`config.mk`:
```
export PLATFORM = ihp-sg13g2
export DESIGN_NAME = mem_cmd_sequencer
export DESIGN_NICKNAME = d
export VERILOG_FILES = /design/src/rtl/mem_cmd_sequencer.sv
export SDC_FILE = /design/constraint.sdc
export NUM_CORES = 1
export LEC_CHECK = 0
export BUFFER_PORTS_ARGS = -buffer_cell sg13g2_buf_2
export CORE_ASPECT_RATIO = 1.25
export CORE_UTILIZATION = 44
export CTS_CLUSTER_DIAMETER = 120
export DETAILED_ROUTE_END_ITERATION = 12
export MAX_ROUTING_LAYER = Metal4
export PLACE_DENSITY = 0.72
export SYNTH_ARGS = -nofsm -noshare
export SYNTH_HDL_FRONTEND = slang
export SYNTH_SLANG_ARGS = --single-unit
```
`constraint.sdc`:
```
create_clock -name clk -period 2.2 [get_ports clk]
set_input_delay 0.33 -clock clk [delete_from_list [all_inputs] [get_ports clk]]
set_output_delay 0.33 -clock clk [all_outputs]
set_load 0.03 [all_outputs]
```
`src/rtl/mem_cmd_sequencer.sv`:
```
// Memory command sequencer: runs an optional data phase then an
// instruction fetch on one shared memory port, with init and timeout.
module mem_cmd_sequencer #(
  parameter int INIT_CYCLES = 16,
  parameter int TIMEOUT     = 255
) (
  input  logic        clk,
  input  logic        rst_n,
  input  logic [2:0]  command,
  input  logic [31:0] inst_addr,
  input  logic [31:0] data_addr,
  input  logic [31:0] data_wdata,
  input  logic [3:0]  data_wstrb,
  output logic        ready,
  output logic        mem_start_ready,
  output logic [31:0] inst_rdata,
  output logic [31:0] data_rdata,
  output logic [1:0]  error,
  output logic        mem_valid,
  output logic        mem_we,
  output logic [31:0] mem_addr,
  output logic [31:0] mem_wdata,
  output logic [3:0]  mem_wstrb,
  input  logic        mem_ready,
  input  logic [31:0] mem_rdata,
  input  logic        mem_err
);

  localparam int IW = $clog2(INIT_CYCLES + 1);
  localparam int TW = (TIMEOUT > 0) ? $clog2(TIMEOUT + 1) : 1;
  localparam logic [IW-1:0] INIT_LAST = IW'(INIT_CYCLES - 1);
  localparam logic [TW-1:0] TO_LAST   = TW'(TIMEOUT - 1);

  typedef enum logic [1:0] {
    S_INIT, S_IDLE, S_DATA, S_FETCH
  } state_e;

  state_e        state_q, state_d;
  logic [IW-1:0] init_q, init_d;
  logic [TW-1:0] to_q, to_d;
  logic          start_q, start_d;
  logic          ready_q, valid_q;
  logic [1:0]    error_q, error_d;
  logic [31:0]   inst_q, inst_d;
  logic [31:0]   data_q, data_d;
  logic          we_q, we_d;
  logic [31:0]   addr_q, addr_d;
  logic [31:0]   wdata_q, wdata_d;
  logic [3:0]    wstrb_q, wstrb_d;
  logic [29:0]   iaddr_q, iaddr_d;
  logic          to_hit;
  logic          unused_addr_lsb;

  // Word addressing: the byte offset of either address is irrelevant.
  assign unused_addr_lsb = ^{inst_addr[1:0], data_addr[1:0]};

  assign to_hit = (TIMEOUT != 0) && (to_q == TO_LAST);

  // Next-state and datapath decisions; every register holds by default.
  always_comb begin
    state_d = state_q;
    init_d  = init_q;
    to_d    = to_q;
    start_d = start_q;
    error_d = error_q;
    inst_d  = inst_q;
    data_d  = data_q;
    we_d    = we_q;
    addr_d  = addr_q;
    wdata_d = wdata_q;
    wstrb_d = wstrb_q;
    iaddr_d = iaddr_q;
    unique case (state_q)
      S_INIT: begin
        if (init_q == INIT_LAST) begin
          state_d = S_IDLE;
          start_d = 1'b1;
        end else begin
          init_d = init_q + IW'(1);
        end
      end
      S_IDLE: begin
        to_d = '0;
        if (command != 3'd0) begin
          wdata_d = data_wdata;
          wstrb_d = data_wstrb;
          iaddr_d = inst_addr[31:2];
          error_d = 2'd0;
          unique case (command)
            3'd1: begin
              state_d = S_FETCH;
              we_d    = 1'b0;
              addr_d  = {inst_addr[31:2], 2'b00};
            end
            3'd2: begin
              if (data_wstrb != 4'd0) begin
                state_d = S_DATA;
                we_d    = 1'b1;
                addr_d  = {data_addr[31:2], 2'b00};
              end else begin
                state_d = S_FETCH;
                we_d    = 1'b0;
                addr_d  = {inst_addr[31:2], 2'b00};
              end
            end
            3'd3: begin
              state_d = S_DATA;
              we_d    = 1'b0;
              addr_d  = {data_addr[31:2], 2'b00};
            end
            default: error_d = 2'd3;
          endcase
        end
      end
      S_DATA: begin
        if (mem_ready) begin
          to_d = '0;
          we_d = 1'b0;
          if (!we_q) data_d = mem_rdata;
          if (mem_err) begin
            state_d = S_IDLE;
            error_d = 2'd1;
          end else begin
            state_d = S_FETCH;
            addr_d  = {iaddr_q, 2'b00};
          end
        end else if (to_hit) begin
          to_d    = '0;
          we_d    = 1'b0;
          state_d = S_IDLE;
          error_d = 2'd2;
        end else begin
          to_d = to_q + TW'(1);
        end
      end
      S_FETCH: begin
        if (mem_ready) begin
          to_d    = '0;
          inst_d  = mem_rdata;
          state_d = S_IDLE;
          if (mem_err) error_d = 2'd1;
        end else if (to_hit) begin
          to_d    = '0;
          state_d = S_IDLE;
          error_d = 2'd2;
        end else begin
          to_d = to_q + TW'(1);
        end
      end
    endcase
  end

  // State and output registers; reset drops the request immediately.
  always_ff @(posedge clk or negedge rst_n) begin
    if (!rst_n) begin
      state_q <= S_INIT;
      init_q  <= '0;
      to_q    <= '0;
      start_q <= 1'b0;
      ready_q <= 1'b0;
      valid_q <= 1'b0;
      error_q <= 2'd0;
      inst_q  <= '0;
      data_q  <= '0;
      we_q    <= 1'b0;
      addr_q  <= '0;
      wdata_q <= '0;
      wstrb_q <= '0;
      iaddr_q <= '0;
    end else begin
      state_q <= state_d;
      init_q  <= init_d;
      to_q    <= to_d;
      start_q <= start_d;
      ready_q <= (state_d == S_IDLE);
      valid_q <= (state_d == S_DATA) || (state_d == S_FETCH);
      error_q <= error_d;
      inst_q  <= inst_d;
      data_q  <= data_d;
      we_q    <= we_d;
      addr_q  <= addr_d;
      wdata_q <= wdata_d;
      wstrb_q <= wstrb_d;
      iaddr_q <= iaddr_d;
    end
  end

  assign ready           = ready_q;
  assign mem_start_ready = start_q;
  assign inst_rdata      = inst_q;
  assign data_rdata      = data_q;
  assign error           = error_q;
  assign mem_valid       = valid_q;
  assign mem_we          = we_q;
  assign mem_addr        = addr_q;
  assign mem_wdata       = wdata_q;
  assign mem_wstrb       = wstrb_q;

endmodule

```
## Word level (Yosys, flattened, before mapping)

Index checks and enable logic that the tools add are counted.

| storage, ports and cells | value |
|---|---|
| flip-flop bits (word level) | 183 |
| output and inout port bits | 138 |
| logic and storage cells | 84 |

| cells by class | value |
|---|---|
| multiplexer cells | 30 |
| eq/ne operators | 19 |
| $add $sub $neg | 2 |
| bitwise logic cells | 2 |
| reduce and logical (&&, ||, !) cells | 17 |

Operators with widths:

| kind | count |
|---|---|
| $mux W32 | 4 |
| $pmux W32 S3 | 1 |
| $pmux W32 S2 | 1 |
| $mux W2 | 11 |
| $mux W8 | 2 |
| $pmux W8 S2 | 1 |
| $add A8 B1 Y8 const B | 1 |
| $eq A2 B2 Y1 const B | 4 |
| $eq A8 B8 Y1 const B | 1 |
| $pmux W2 S4 | 1 |
| $reduce_and A2 Y1 | 4 |
| $reduce_and A4 Y1 | 2 |
| $eq A3 B2 Y1 const B | 2 |
| $ne A2 B2 Y1 const B | 3 |
| $ne A3 B3 Y1 const B | 2 |
| $pmux W2 S3 | 1 |
| $add A5 B1 Y5 const B | 1 |
| $eq A5 B4 Y1 const B | 1 |
| $mux W1 | 5 |
| $reduce_and A5 Y1 | 1 |
| $eq A2 B1 Y1 const B | 2 |
| $ne A4 B2 Y1 const B | 1 |
| $pmux W1 S2 | 2 |
| $pmux W2 S2 | 1 |
| 12 further kinds | 15 |

## Depth between registers and ports, before layout

Gate-level depths: netlist of the first run.

| depth | value |
|---|---|
| depth in word-level cells | 7 |
| depth in mapped cells | 8 |
| gate-level depth less buffers | 4 |

## Least setup slack after synthesis of the first run

OpenSTA, ideal clock, no wires.

| path | value |
|---|---|
| path kind | input to register |
| start point | input port data_wstrb[0] |
| end point | register addr_q[10], in the netlist mem_addr[10] |
| stages | 6 |
| required time | 2.062 ns |
| arrival time | 1.032 ns |
| path slack | 1.030 ns |
| setup time | 0.138 ns |
| cell sequence | or4_1 -> o21ai_1 -> buf_2 -> buf_2 -> a22oi_1 -> a221oi_1 |

| between the ends | value |
|---|---|
| longest elaborated chain between the ends | 5 |

Ends and longest elaborated chain:

| item | RTL line | RTL |
|---|---|---|
| start, declared | 13 | `input logic [3:0] data_wstrb,` |
| $reduce_bool A4 Y1 | 96 | `if (data_wstrb != 4'd0) begin` |
| $mux W32 | 96 |  |
| $pmux W32 S3 | 89 | `unique case (command)` |
| $mux W32 | 84 | `if (command != 3'd0) begin` |
| $pmux W32 S2 | 73 | `unique case (state_q)` |
| end signal, assigned | 181 | `addr_q <= addr_d;` |
| end, declared | 47 | `logic [31:0] addr_q, addr_d;` |

Every way passes these cells. The select of a mux whose other input is x is not followed.
A chain may end at the register's enable or synchronous reset.

## Final worst setup path of the first run

| path | value |
|---|---|
| start point | register state_q[0] |
| end point | register addr_q[24], in the netlist mem_addr[24] |

| between the ends | value |
|---|---|
| longest elaborated chain between the ends | 3 |
| elaborated cells between the ends (all ways) | 9 |

Ends and longest elaborated chain:

| item | RTL line | RTL |
|---|---|---|
| start, declared | 38 | `state_e state_q, state_d;` |
| start signal, assigned | 171 | `state_q <= state_d;` |
| $eq A2 B1 Y1 or $eq A2 B2 Y1 (tied branches) | 73 |  |
| $ne A4 B2 Y1 (no source line), or another cell as far along | - |  |
| $reduce_and A5 Y1 (no source line) | - |  |

Parallel ways exist; a longest one is shown, timed or not.

==> results of run 1 <==
state kept, by name (all words and copies together), names as in the netlist, 2 cells and up:
signal	cells
init_q	5
mem_wstrb	4
mem_wdata	32
data_rdata	32
inst_rdata	32
iaddr_q	30
state_q	2
error	2
mem_addr	30
to_q	8
how the worst min path moves through the flow:
stage                     to  slack (ns)  cells past startpoint
2_1_floorplan      init_q[4]        0.26                      2
3_3_place_gp       init_q[4]        0.27                      2
3_5_place_dp       init_q[4]        0.27                      2
4_1_cts         mem_wdata[1]        0.12                      2
5_1_grt        mem_wdata[19]        0.12                      2
6_report        mem_wdata[1]        0.15                      2
power by group through the flow:
stage | Combinational [W] | Sequential (W) | Clock [W]
after global routing | 0.00462 | 0.00717 | 0.00339
after CTS | 0.00437 | 0.00705 | 0.00324
after detailed placement | 0.00436 | 0.00706 | 0
after floorplan | 0.00181 | 0.00805 | 0
final | 0.00433 | 0.00704 | 0.00320
after global placement | 0.00431 | 0.00705 | 0
cell type report:
type,count,area share
inverter,5,0.00149
multi-input combinational,366,0.260
clock inverter,12,0.00356
sequential,180,0.481
tie,2,0.000792
clock buffer,49,0.0821
timing repair buffer,364,0.171
metal layers:
metal / up-vias / GRT usage
Metal5: - / -
Metal4: 0 / 0
Metal2: 2654 / 0.213
Metal1: 3058 / -
Metal3: 59 / 0.151
cell usage in the layout (no fill, tap or decap), types with 4 or more instances in the layout:
master / Yosys / layout
xor2_1: 4 / 4
nor3_1: 34 / 34
nand3_1: 4 / 4
nand2_1: 9 / 9
and2_1: 33 / 33
buf_2: 26 / 274
o21ai_1: 5 / 5
a21oi_1: 8 / 8
buf_8: 2 / 33
nor2b_1: 4 / 4
buf_16: 0 / 16
mux2_1: 134 / 134
a22oi_1: 31 / 31
buf_1: 22 / 90
nand2b_1: 7 / 7
a221oi_1: 31 / 31
inv_1: 5 / 17
dfrbpq_1: 180 / 180
nor2_1: 41 / 41
logic make-up after synthesis:
group,Yosys count,synth area share
other cells,1,0.000515
compound gates,76,0.0652
flops,180,0.626
simple gates,149,0.0927
buf+inv,57,0.0354
xor+xnor,7,0.00722
mux,134,0.173
per-stage QoR:
step	util	power (W)	setup slack, ns	cell area (um2)
2_1_floorplan	-	0.00986	1.03	14100
3_3_place_gp	0.535	0.0114	0.555	16800
3_5_place_dp	0.535	0.0114	0.529	16800
4_1_cts	0.585	0.0147	0.514	18300
5_1_grt	0.585	0.0152	0.368	18300
6_report	0.585	0.0146	0.496	18300
==> impl_results.md, run 1 <==
- CP dominant cell by count: buf_1
- Switching power: approximately 0.004 W
- Violated checks: fanout limit
- Vias in the first global route: 6346
- CP max-delay cell: nor3_1
- CTS tree: done
- Delay-heaviest family, CP: buffers and inverters
- Synth Warn #: 1
- Remaining DRCs: 0
- CP required: 2.43 ns
- Final setup vio count: 0
- Postcts setup bufs: 0
- WHS: 0.149 ns
- Slew at the pin with the worst max-slew slack: about 0.46 ns
- Most instantiated library cell after synthesis: dfrbpq_1
- Vias per cell: 5.90
- Synthesized flop and latch total: 180
- Register-to-Register Setup Slack: 0.50 ns
- Total grt overflow: 0
- Most used flip-flop cell after synthesis: dfrbpq_1
- Syn Area/Cell: 23.3 um2
- CP max stage delay: 0.27 ns
- Final GP Congestion: 0.778
- Final ANT Viol Nets: 0
- Comb power frac: 0.297
- Num CTS Buffers: 49
- Gr usage total: 0.124
- Fin. max-slew vios: 0
- Top cells by count, synth: 180 x dfrbpq_1, 134 x mux2_1, 41 x nor2_1
- Row count: 52
- Die Span Y: around 240 um
- Buffers on Ports: 270
- Longest Clk Path Bufs: 3
- N_taps: 0
- Ant. Diodes: 0
- Metal2 wire length: between 15000 and 20000 um
- Max-fanout violation count: 1
- WL Metal3: 15000 um
- Top layer in use: Metal4
- Avg WL per Cell: 31.5 um
- Share of cells above drive strength 1: 0.335
- Crit. End Element: register
- Largest net degree at the start of global routing: 17
- Fmax achieved: about 0.59 GHz
- Filler cells: 1591
- Top cell type's share of synthesized area: 0.626
- Std-Cell Core Area: 0.0313 mm2
- Critical Path AT: approximately 1.9 ns
- Synth area leaders: dfrbpq_1 63%, mux2_1 17%, a221oi_1 3.2%, a22oi_1 2.4%, nor3_1 2.2%
- Clock-pin slew on the worst setup and hold paths: 0.03 ns
- P_int: 0.0106 W
- CTS Root Cell: buf_8
- Die Area: between 0.04 and 0.05 mm2
- Post-route insts no fill: approximately 1000
- Yosys top cell by area: dfrbpq_1
- First-pass GRT wire length: 46500 um
- Peak supply drop: 8.06 mV
- Flop pwr share: 0.483
- Final Hold Vio Count: 0
- Maximum net fanout on the critical path: 8
- Pleak: approximately 960 nW
- Resized cells post-CTS: 0
- Initial antenna violation count: 0
- Hold Path Class: in -> reg
- Die outline width: 195 um
- Setup crit end: mem_addr[24]
- Slew HR: 0.815
- Clock sink total: 180
- Mapped cell area: 0.0141 mm2
- RR Endpoint: mem_addr[24]
- Dpl cells: 917
- Critical path type: reg -> reg
- Clock skew: around 0.0044 ns
- Pwr dens: 795 mW/mm2
- Clk pwr share: 0.220
- Status: finished, violations left
- Switch share: 0.272
- Critical path buffers and inverters: 4
- DRT Wirelength: 30800 um
- Period utilization: 0.774
- Worst path depth: 8
- Top-Level Pins: 277
- Worst path cell trace: buf_1 -> nand2b_2 -> nor3_1 -> buf_1 -> buf_1 -> buf_1 -> nor3_1 -> a221oi_1
- Post-DP HPWL: 24600 um
- Launching point of the worst reg2reg path: state_q[0]
- FF+latch area: 0.00882 mm2
- Max-Cap Viols: 0
- Cells after synthesis: ~600
- Post-layout min period: about 1.7 ns
- Reg2reg path depth: 8
- Hold-fix buffers at CTS: 0
- TNS Setup: 0 ns
- Initial cell density of the core: 0.450
- Fin nets: 1107
- Startpoint types: register
- Post-synthesis sequential area ratio: 0.626
- Drt initial violations: about 280
- Synth cell types: 31
- Metal4 WL: about 340 um
- Hold Crit Start: data_wdata[1]
- Worst skew pair latency: around 0.37 ns
- H-tree Lvls: 5
- First-pass iteration count of the detailed router: 4
- Worst Setup SP: state_q[0]
- Multi-input gate area: around 0.0048 mm2
- Synth-to-layout area growth: 30.1%
- RSZ-0062 raised after global routing: no
- DR vias: slightly below 6000
Note: power is estimated with default switching activity, not from simulation.
==> inputs of run 2 (changes only) <==
- PLACE_DENSITY: 0.72 -> 0.75
- clock period: 2.2 -> 1.4 ns (I/O delays scaled with it)
==> impl_results.md, run 2 (synthesis results as in run 1) <==
- Clock sink total: between 150 and 200
- Peak supply drop: about 13 mV
- Remaining DRCs: 0
- Initial cell density of the core: 0.450
- CTS Root Cell: buf_8
- DR vias: 6009
- Die Span Y: 235 um
- Final GP Congestion: around 0.74
- Buffers on Ports: 270
- Fin nets: between 1000 and 1500
- Startpoint types: register
- Largest net degree at the start of global routing: 17
- CTS tree: done
- WHS Path Cells: 2
- Status: finished, violations left
- Initial antenna violation count: 0
- Max-fanout violation count: 1
- Clock-pin slew on the worst setup and hold paths: roughly 0.030 ns
- Std-Cell Core Area: 0.0313 mm2
- Final Hold Vio Count: 0
- Longest Clk Path Bufs: 3
- Vias per cell: 5.92
- Slew HR: 0.903
- Die outline width: 195 um
- Most frequent cells in the layout: 294 x buf_2, 180 x dfrbpq_1, 134 x mux2_1
- Critical path type: reg -> reg
- Vias in the first global route: 6606
- Hold Path Class: in -> reg
- Reg2reg path depth: 6
- Post-DP HPWL: 25400 um
- Die Area: 0.0458 mm2
- Row count: 52
- Delay-heaviest family, CP: buffers and inverters
- Pwr dens: 1230 mW/mm2
- Fin. max-slew vios: 0
- Final ANT Viol Nets: 0
- Synth-to-layout area growth: 34.1%
- DRT Wirelength: 32800 um
- CP required: 1.65 ns
- Overall Power: 0.0232 W
- Resized cells post-CTS: 0
- Fmax achieved: 0.823 GHz
- Worst Setup SP: state_q[1]
- Avg WL per Cell: 32.3 um
- Postcts setup bufs: 0
- RR Endpoint: data_rdata[30]
- Final setup vio count: 0
- Num CTS Buffers: 49
- Worst path cell trace: buf_2 -> nor2b_1 -> nand3b_1 -> buf_4 -> buf_1 -> mux2_1
- First-pass iteration count of the detailed router: 6
- Hold Crit Start: data_wdata[17]
- Register-to-Register Setup Slack: 0.18 ns
- H-tree Lvls: 5
- Launching point of the worst reg2reg path: state_q[1]
- Critical Path AT: 1.47 ns
- Max-Cap Viols: 0
- Crit. End Element: register
- Pleak: 947 nW
- Post-layout min period: approximately 1.2 ns
- RSZ-0062 raised after global routing: no
- Ant. Diodes: 0
- Hold-fix buffers at CTS: 10
- Worst skew pair latency: 0.37 ns
- CP max stage delay: approximately 0.18 ns
- Drt initial violations: slightly below 300
- Maximum net fanout on the critical path: 8
- TNS Setup: 0 ns
- Slew at the pin with the worst max-slew slack: approximately 0.24 ns
- Violated checks: fanout limit
- Critical path buffers and inverters: 3
- Most common cell after layout, fill and taps aside: buf_2
- Total grt overflow: 0
- Hold endpoint: mem_wdata[17]
- Gr usage total: 0.132
- N_taps: 0
- CP max-delay cell: dfrbpq_1
- Clock skew: 0.00635 ns
- First-pass GRT wire length: slightly below 50000 um
- Top-Level Pins: 277
- Period utilization: 0.868
- Share of cells above drive strength 1: 0.357
run 2: changes by cell type in the layout (fill, tap and decap cells not counted), sizes merged:
cell,before,now
buf,413,440
dlygate4sd3,0,10
run 2: how the worst max path moves through the flow:
stage               cells past startpoint              to
floorplan                               6  data_rdata[10]
global placement                        8    mem_addr[25]
detailed placement                      8     mem_addr[8]
CTS                                     6  data_rdata[30]
global route                            7    mem_addr[23]
finish                                  6  data_rdata[30]
run 2: routing by layer:
layer	global-route usage	wire (um)	share of wire
Metal5	-	0	0
Metal4	0.00244	738	0.022
Metal3	0.155	15300	0.47
Metal2	0.230	16700	0.51
run 2: layout make-up:
cell class / count / area, um2
Timing Repair Buffer: 401 / 3700
Sequential cell: 180 / 8820
Multi-Input combinational cell: 366 / 4760
Clock buffer: 49 / 1500
Tie cell: 2 / 14.5
Clock inverter: 12 / 65.3
Inverter: 5 / 27.2
Fill cell: 1491 / 12400
run 2: stage by stage:
step / setup WS [ns] / instance area, um2 / hold WS (ns) / util / cells
after CTS: 0.166 / 18900 / 0.00227 / 0.603 / 1015
after detailed placement: 0.0341 / 17200 / 0.276 / 0.548 / 944
final: 0.185 / 18900 / 0.0239 / 0.603 / 1015
after global routing: 0.0468 / 18900 / 0.00131 / 0.603 / 1015
after floorplan: 0.291 / 14100 / 0.256 / - / 605
after global placement: 0.0801 / 17200 / 0.271 / 0.548 / 944
run 2: worst register-to-register path: stages (launching register included):
cell and delay (ns):
dfrbpq_1 0.18, buf_2 0.12, nor2b_1 0.17, nand3b_1 0.13
buf_4 0.13, buf_1 0.18, mux2_1 0.18
run 2: report_power, final:
part / switching [W] / internal [W] / total [W]
Clock: 0.00163 / 0.00342 / 0.00505
Combinational: 0.00387 / 0.00318 / 0.00705
Sequential: 0.000831 / 0.0102 / 0.0111
==> inputs of run 3 (changes only) <==
- CORE_UTILIZATION: 44 -> 46
- PLACE_DENSITY: 0.75 -> 0.78
==> impl_results.md, run 3 (synthesis results as in run 1) <==
- Postcts setup bufs: 0
- Final setup vio count: 0
- Share of cells above drive strength 1: 0.359
- Largest net degree at the start of global routing: 17
- RSZ-0062 raised after global routing: no
- Violated checks: fanout limit
- Critical path type: reg -> reg
- DRT Wirelength: 33100 um
- First-pass GRT wire length: 48900 um
- Pwr dens: about 1200 mW/mm2
- TNS Setup: 0 ns
- Maximum net fanout on the critical path: 8
- Fin. max-slew vios: 0
- Slew HR: 0.876
- Final ANT Viol Nets: 0
- Filler cells: 1385
- Fmax achieved: between 0.7 and 0.8 GHz
- Clock skew: 0.0122 ns
- Critical Path AT: 1.53 ns
- Worst path cell trace: nand2b_2 -> nor3_1 -> buf_2 -> buf_8 -> buf_2 -> buf_1 -> nor3_1 -> a221oi_1
- Post-DP HPWL: around 25000 um
- First-pass iteration count of the detailed router: 4
- Row count: 51
- H-tree Lvls: 5
- CP max-delay cell: dfrbpq_1
- Hold Path Class: in -> reg
- Avg WL per Cell: ~33 um
- Initial cell density of the core: 0.468
- Synth-to-layout area growth: 35.0%
- Die Span Y: 231 um
- Hold-fix buffers at CTS: 16
- Longest Clk Path Bufs: 3
- Vias in the first global route: 6582
- Clock sink total: 180
- Buffers on Ports: 270
- Clock-pin slew on the worst setup and hold paths: ~0.03 ns
- Status: finished, violations left
- Die Area: 0.0442 mm2
- Gr usage total: 0.133
- Post-layout min period: 1.31 ns
- CTS Root Cell: buf_8
- Num CTS Buffers: 49
- Ant. Diodes: 0
- CP required: 1.62 ns
- Period utilization: 0.935
- Fin nets: between 1000 and 1500
- N_taps: 0
- Vias per cell: 6.00
- Max-Cap Viols: 0
- Pleak: ~860 nW
- Max-fanout violation count: 1
- CTS tree: done
- Remaining DRCs: 0
- Final GP Congestion: 0.760
- Design area: around 0.019 mm2
- Worst skew pair latency: 0.38 ns
- Resized cells post-CTS: 0
- FF+latch area: a little under 0.009 mm2
- Crit. End Element: register
- DR vias: just over 6000
- Drt initial violations: around 390
- Startpoint types: register
- CP max stage delay: about 0.19 ns
- Placed cell area: approximately 0.017 mm2
- Slew at the pin with the worst max-slew slack: 0.311 ns
- Most frequent cells in the layout: 299 x buf_2, 180 x dfrbpq_1, 134 x mux2_1
- Multi-input gate area: 0.00476 mm2
- Die outline width: 191 um
- Top-Level Pins: 277
- Initial antenna violation count: 0
- Total grt overflow: 0
- Peak supply drop: 15.5 mV
- Std-Cell Core Area: 0.0301 mm2
- Most common cell after layout, fill and taps aside: buf_2
- Final Hold Vio Count: 0
## run 3: worst max-delay path: cells and delay by family (launching register included)
| family | cells | cell delay, ns |
|---|---|---|
| simple gates | 3 | 0.38 |
| compound gates | 1 | 0.11 |
| buf+inv | 4 | 0.49 |
| flops | 1 | 0.19 |
## run 3: path summary, 6_finish.rpt
path | from | end | slack (ns) | cells past startpoint
worst max-delay path | state_q[1] | mem_addr[27] | 0.09 | 8
worst min-delay path | data_wdata[12] | mem_wdata[12] | 0.04 | 2
worst max register to register | state_q[1] | mem_addr[27] | 0.09 | 8
worst min register to register | init_q[4] | init_q[4] | 0.28 | 2
max in group asynchronous | rst_n | iaddr_q[29] | 0.78 | 4
min in group asynchronous | rst_n | iaddr_q[7] | 0.07 | 1
## run 3: layer usage
layer | global-route usage | part of all wire | up-vias | wire [um]
Metal4 | 0.00108 | 0.032 | 0 | 1050
Metal5 | - | 0 | - | 0
Metal2 | 0.229 | 0.50 | 2808 | 16700
Metal1 | - | - | 3144 | -
Metal3 | 0.162 | 0.46 | 155 | 15400
## run 3: power breakdown
| group | switching [W] | internal [W] | total, W |
|---|---|---|---|
| Combinational | 0.00391 | 0.00318 | 0.00709 |
| Sequential | 0.000870 | 0.0102 | 0.0111 |
| Clock | 0.00164 | 0.00342 | 0.00506 |
| Total | 0.00643 | 0.0168 | 0.0233 |
## run 3: final cells by class
type,instances,area share
clock buffers,49,0.0791
clock inverters,12,0.00344
inverters,5,0.00143
multi-input cells,366,0.250
flip-flops and latches,180,0.464
tie cells,2,0.000763
repair buffers,403,0.201
## run 3: stage by stage
step                      hold WS, ns  total power (W)  std cells   util  setup WS, ns
after detailed placement        0.275           0.0181        933  0.568        0.0732
after CTS                     0.00104           0.0233       1010  0.628         0.134
after global routing         -0.00115           0.0241       1017  0.632        0.0128
after global placement          0.269           0.0180        932  0.567         0.106
final                          0.0356           0.0233       1017  0.632        0.0903
after floorplan                 0.256           0.0155        605      -         0.291
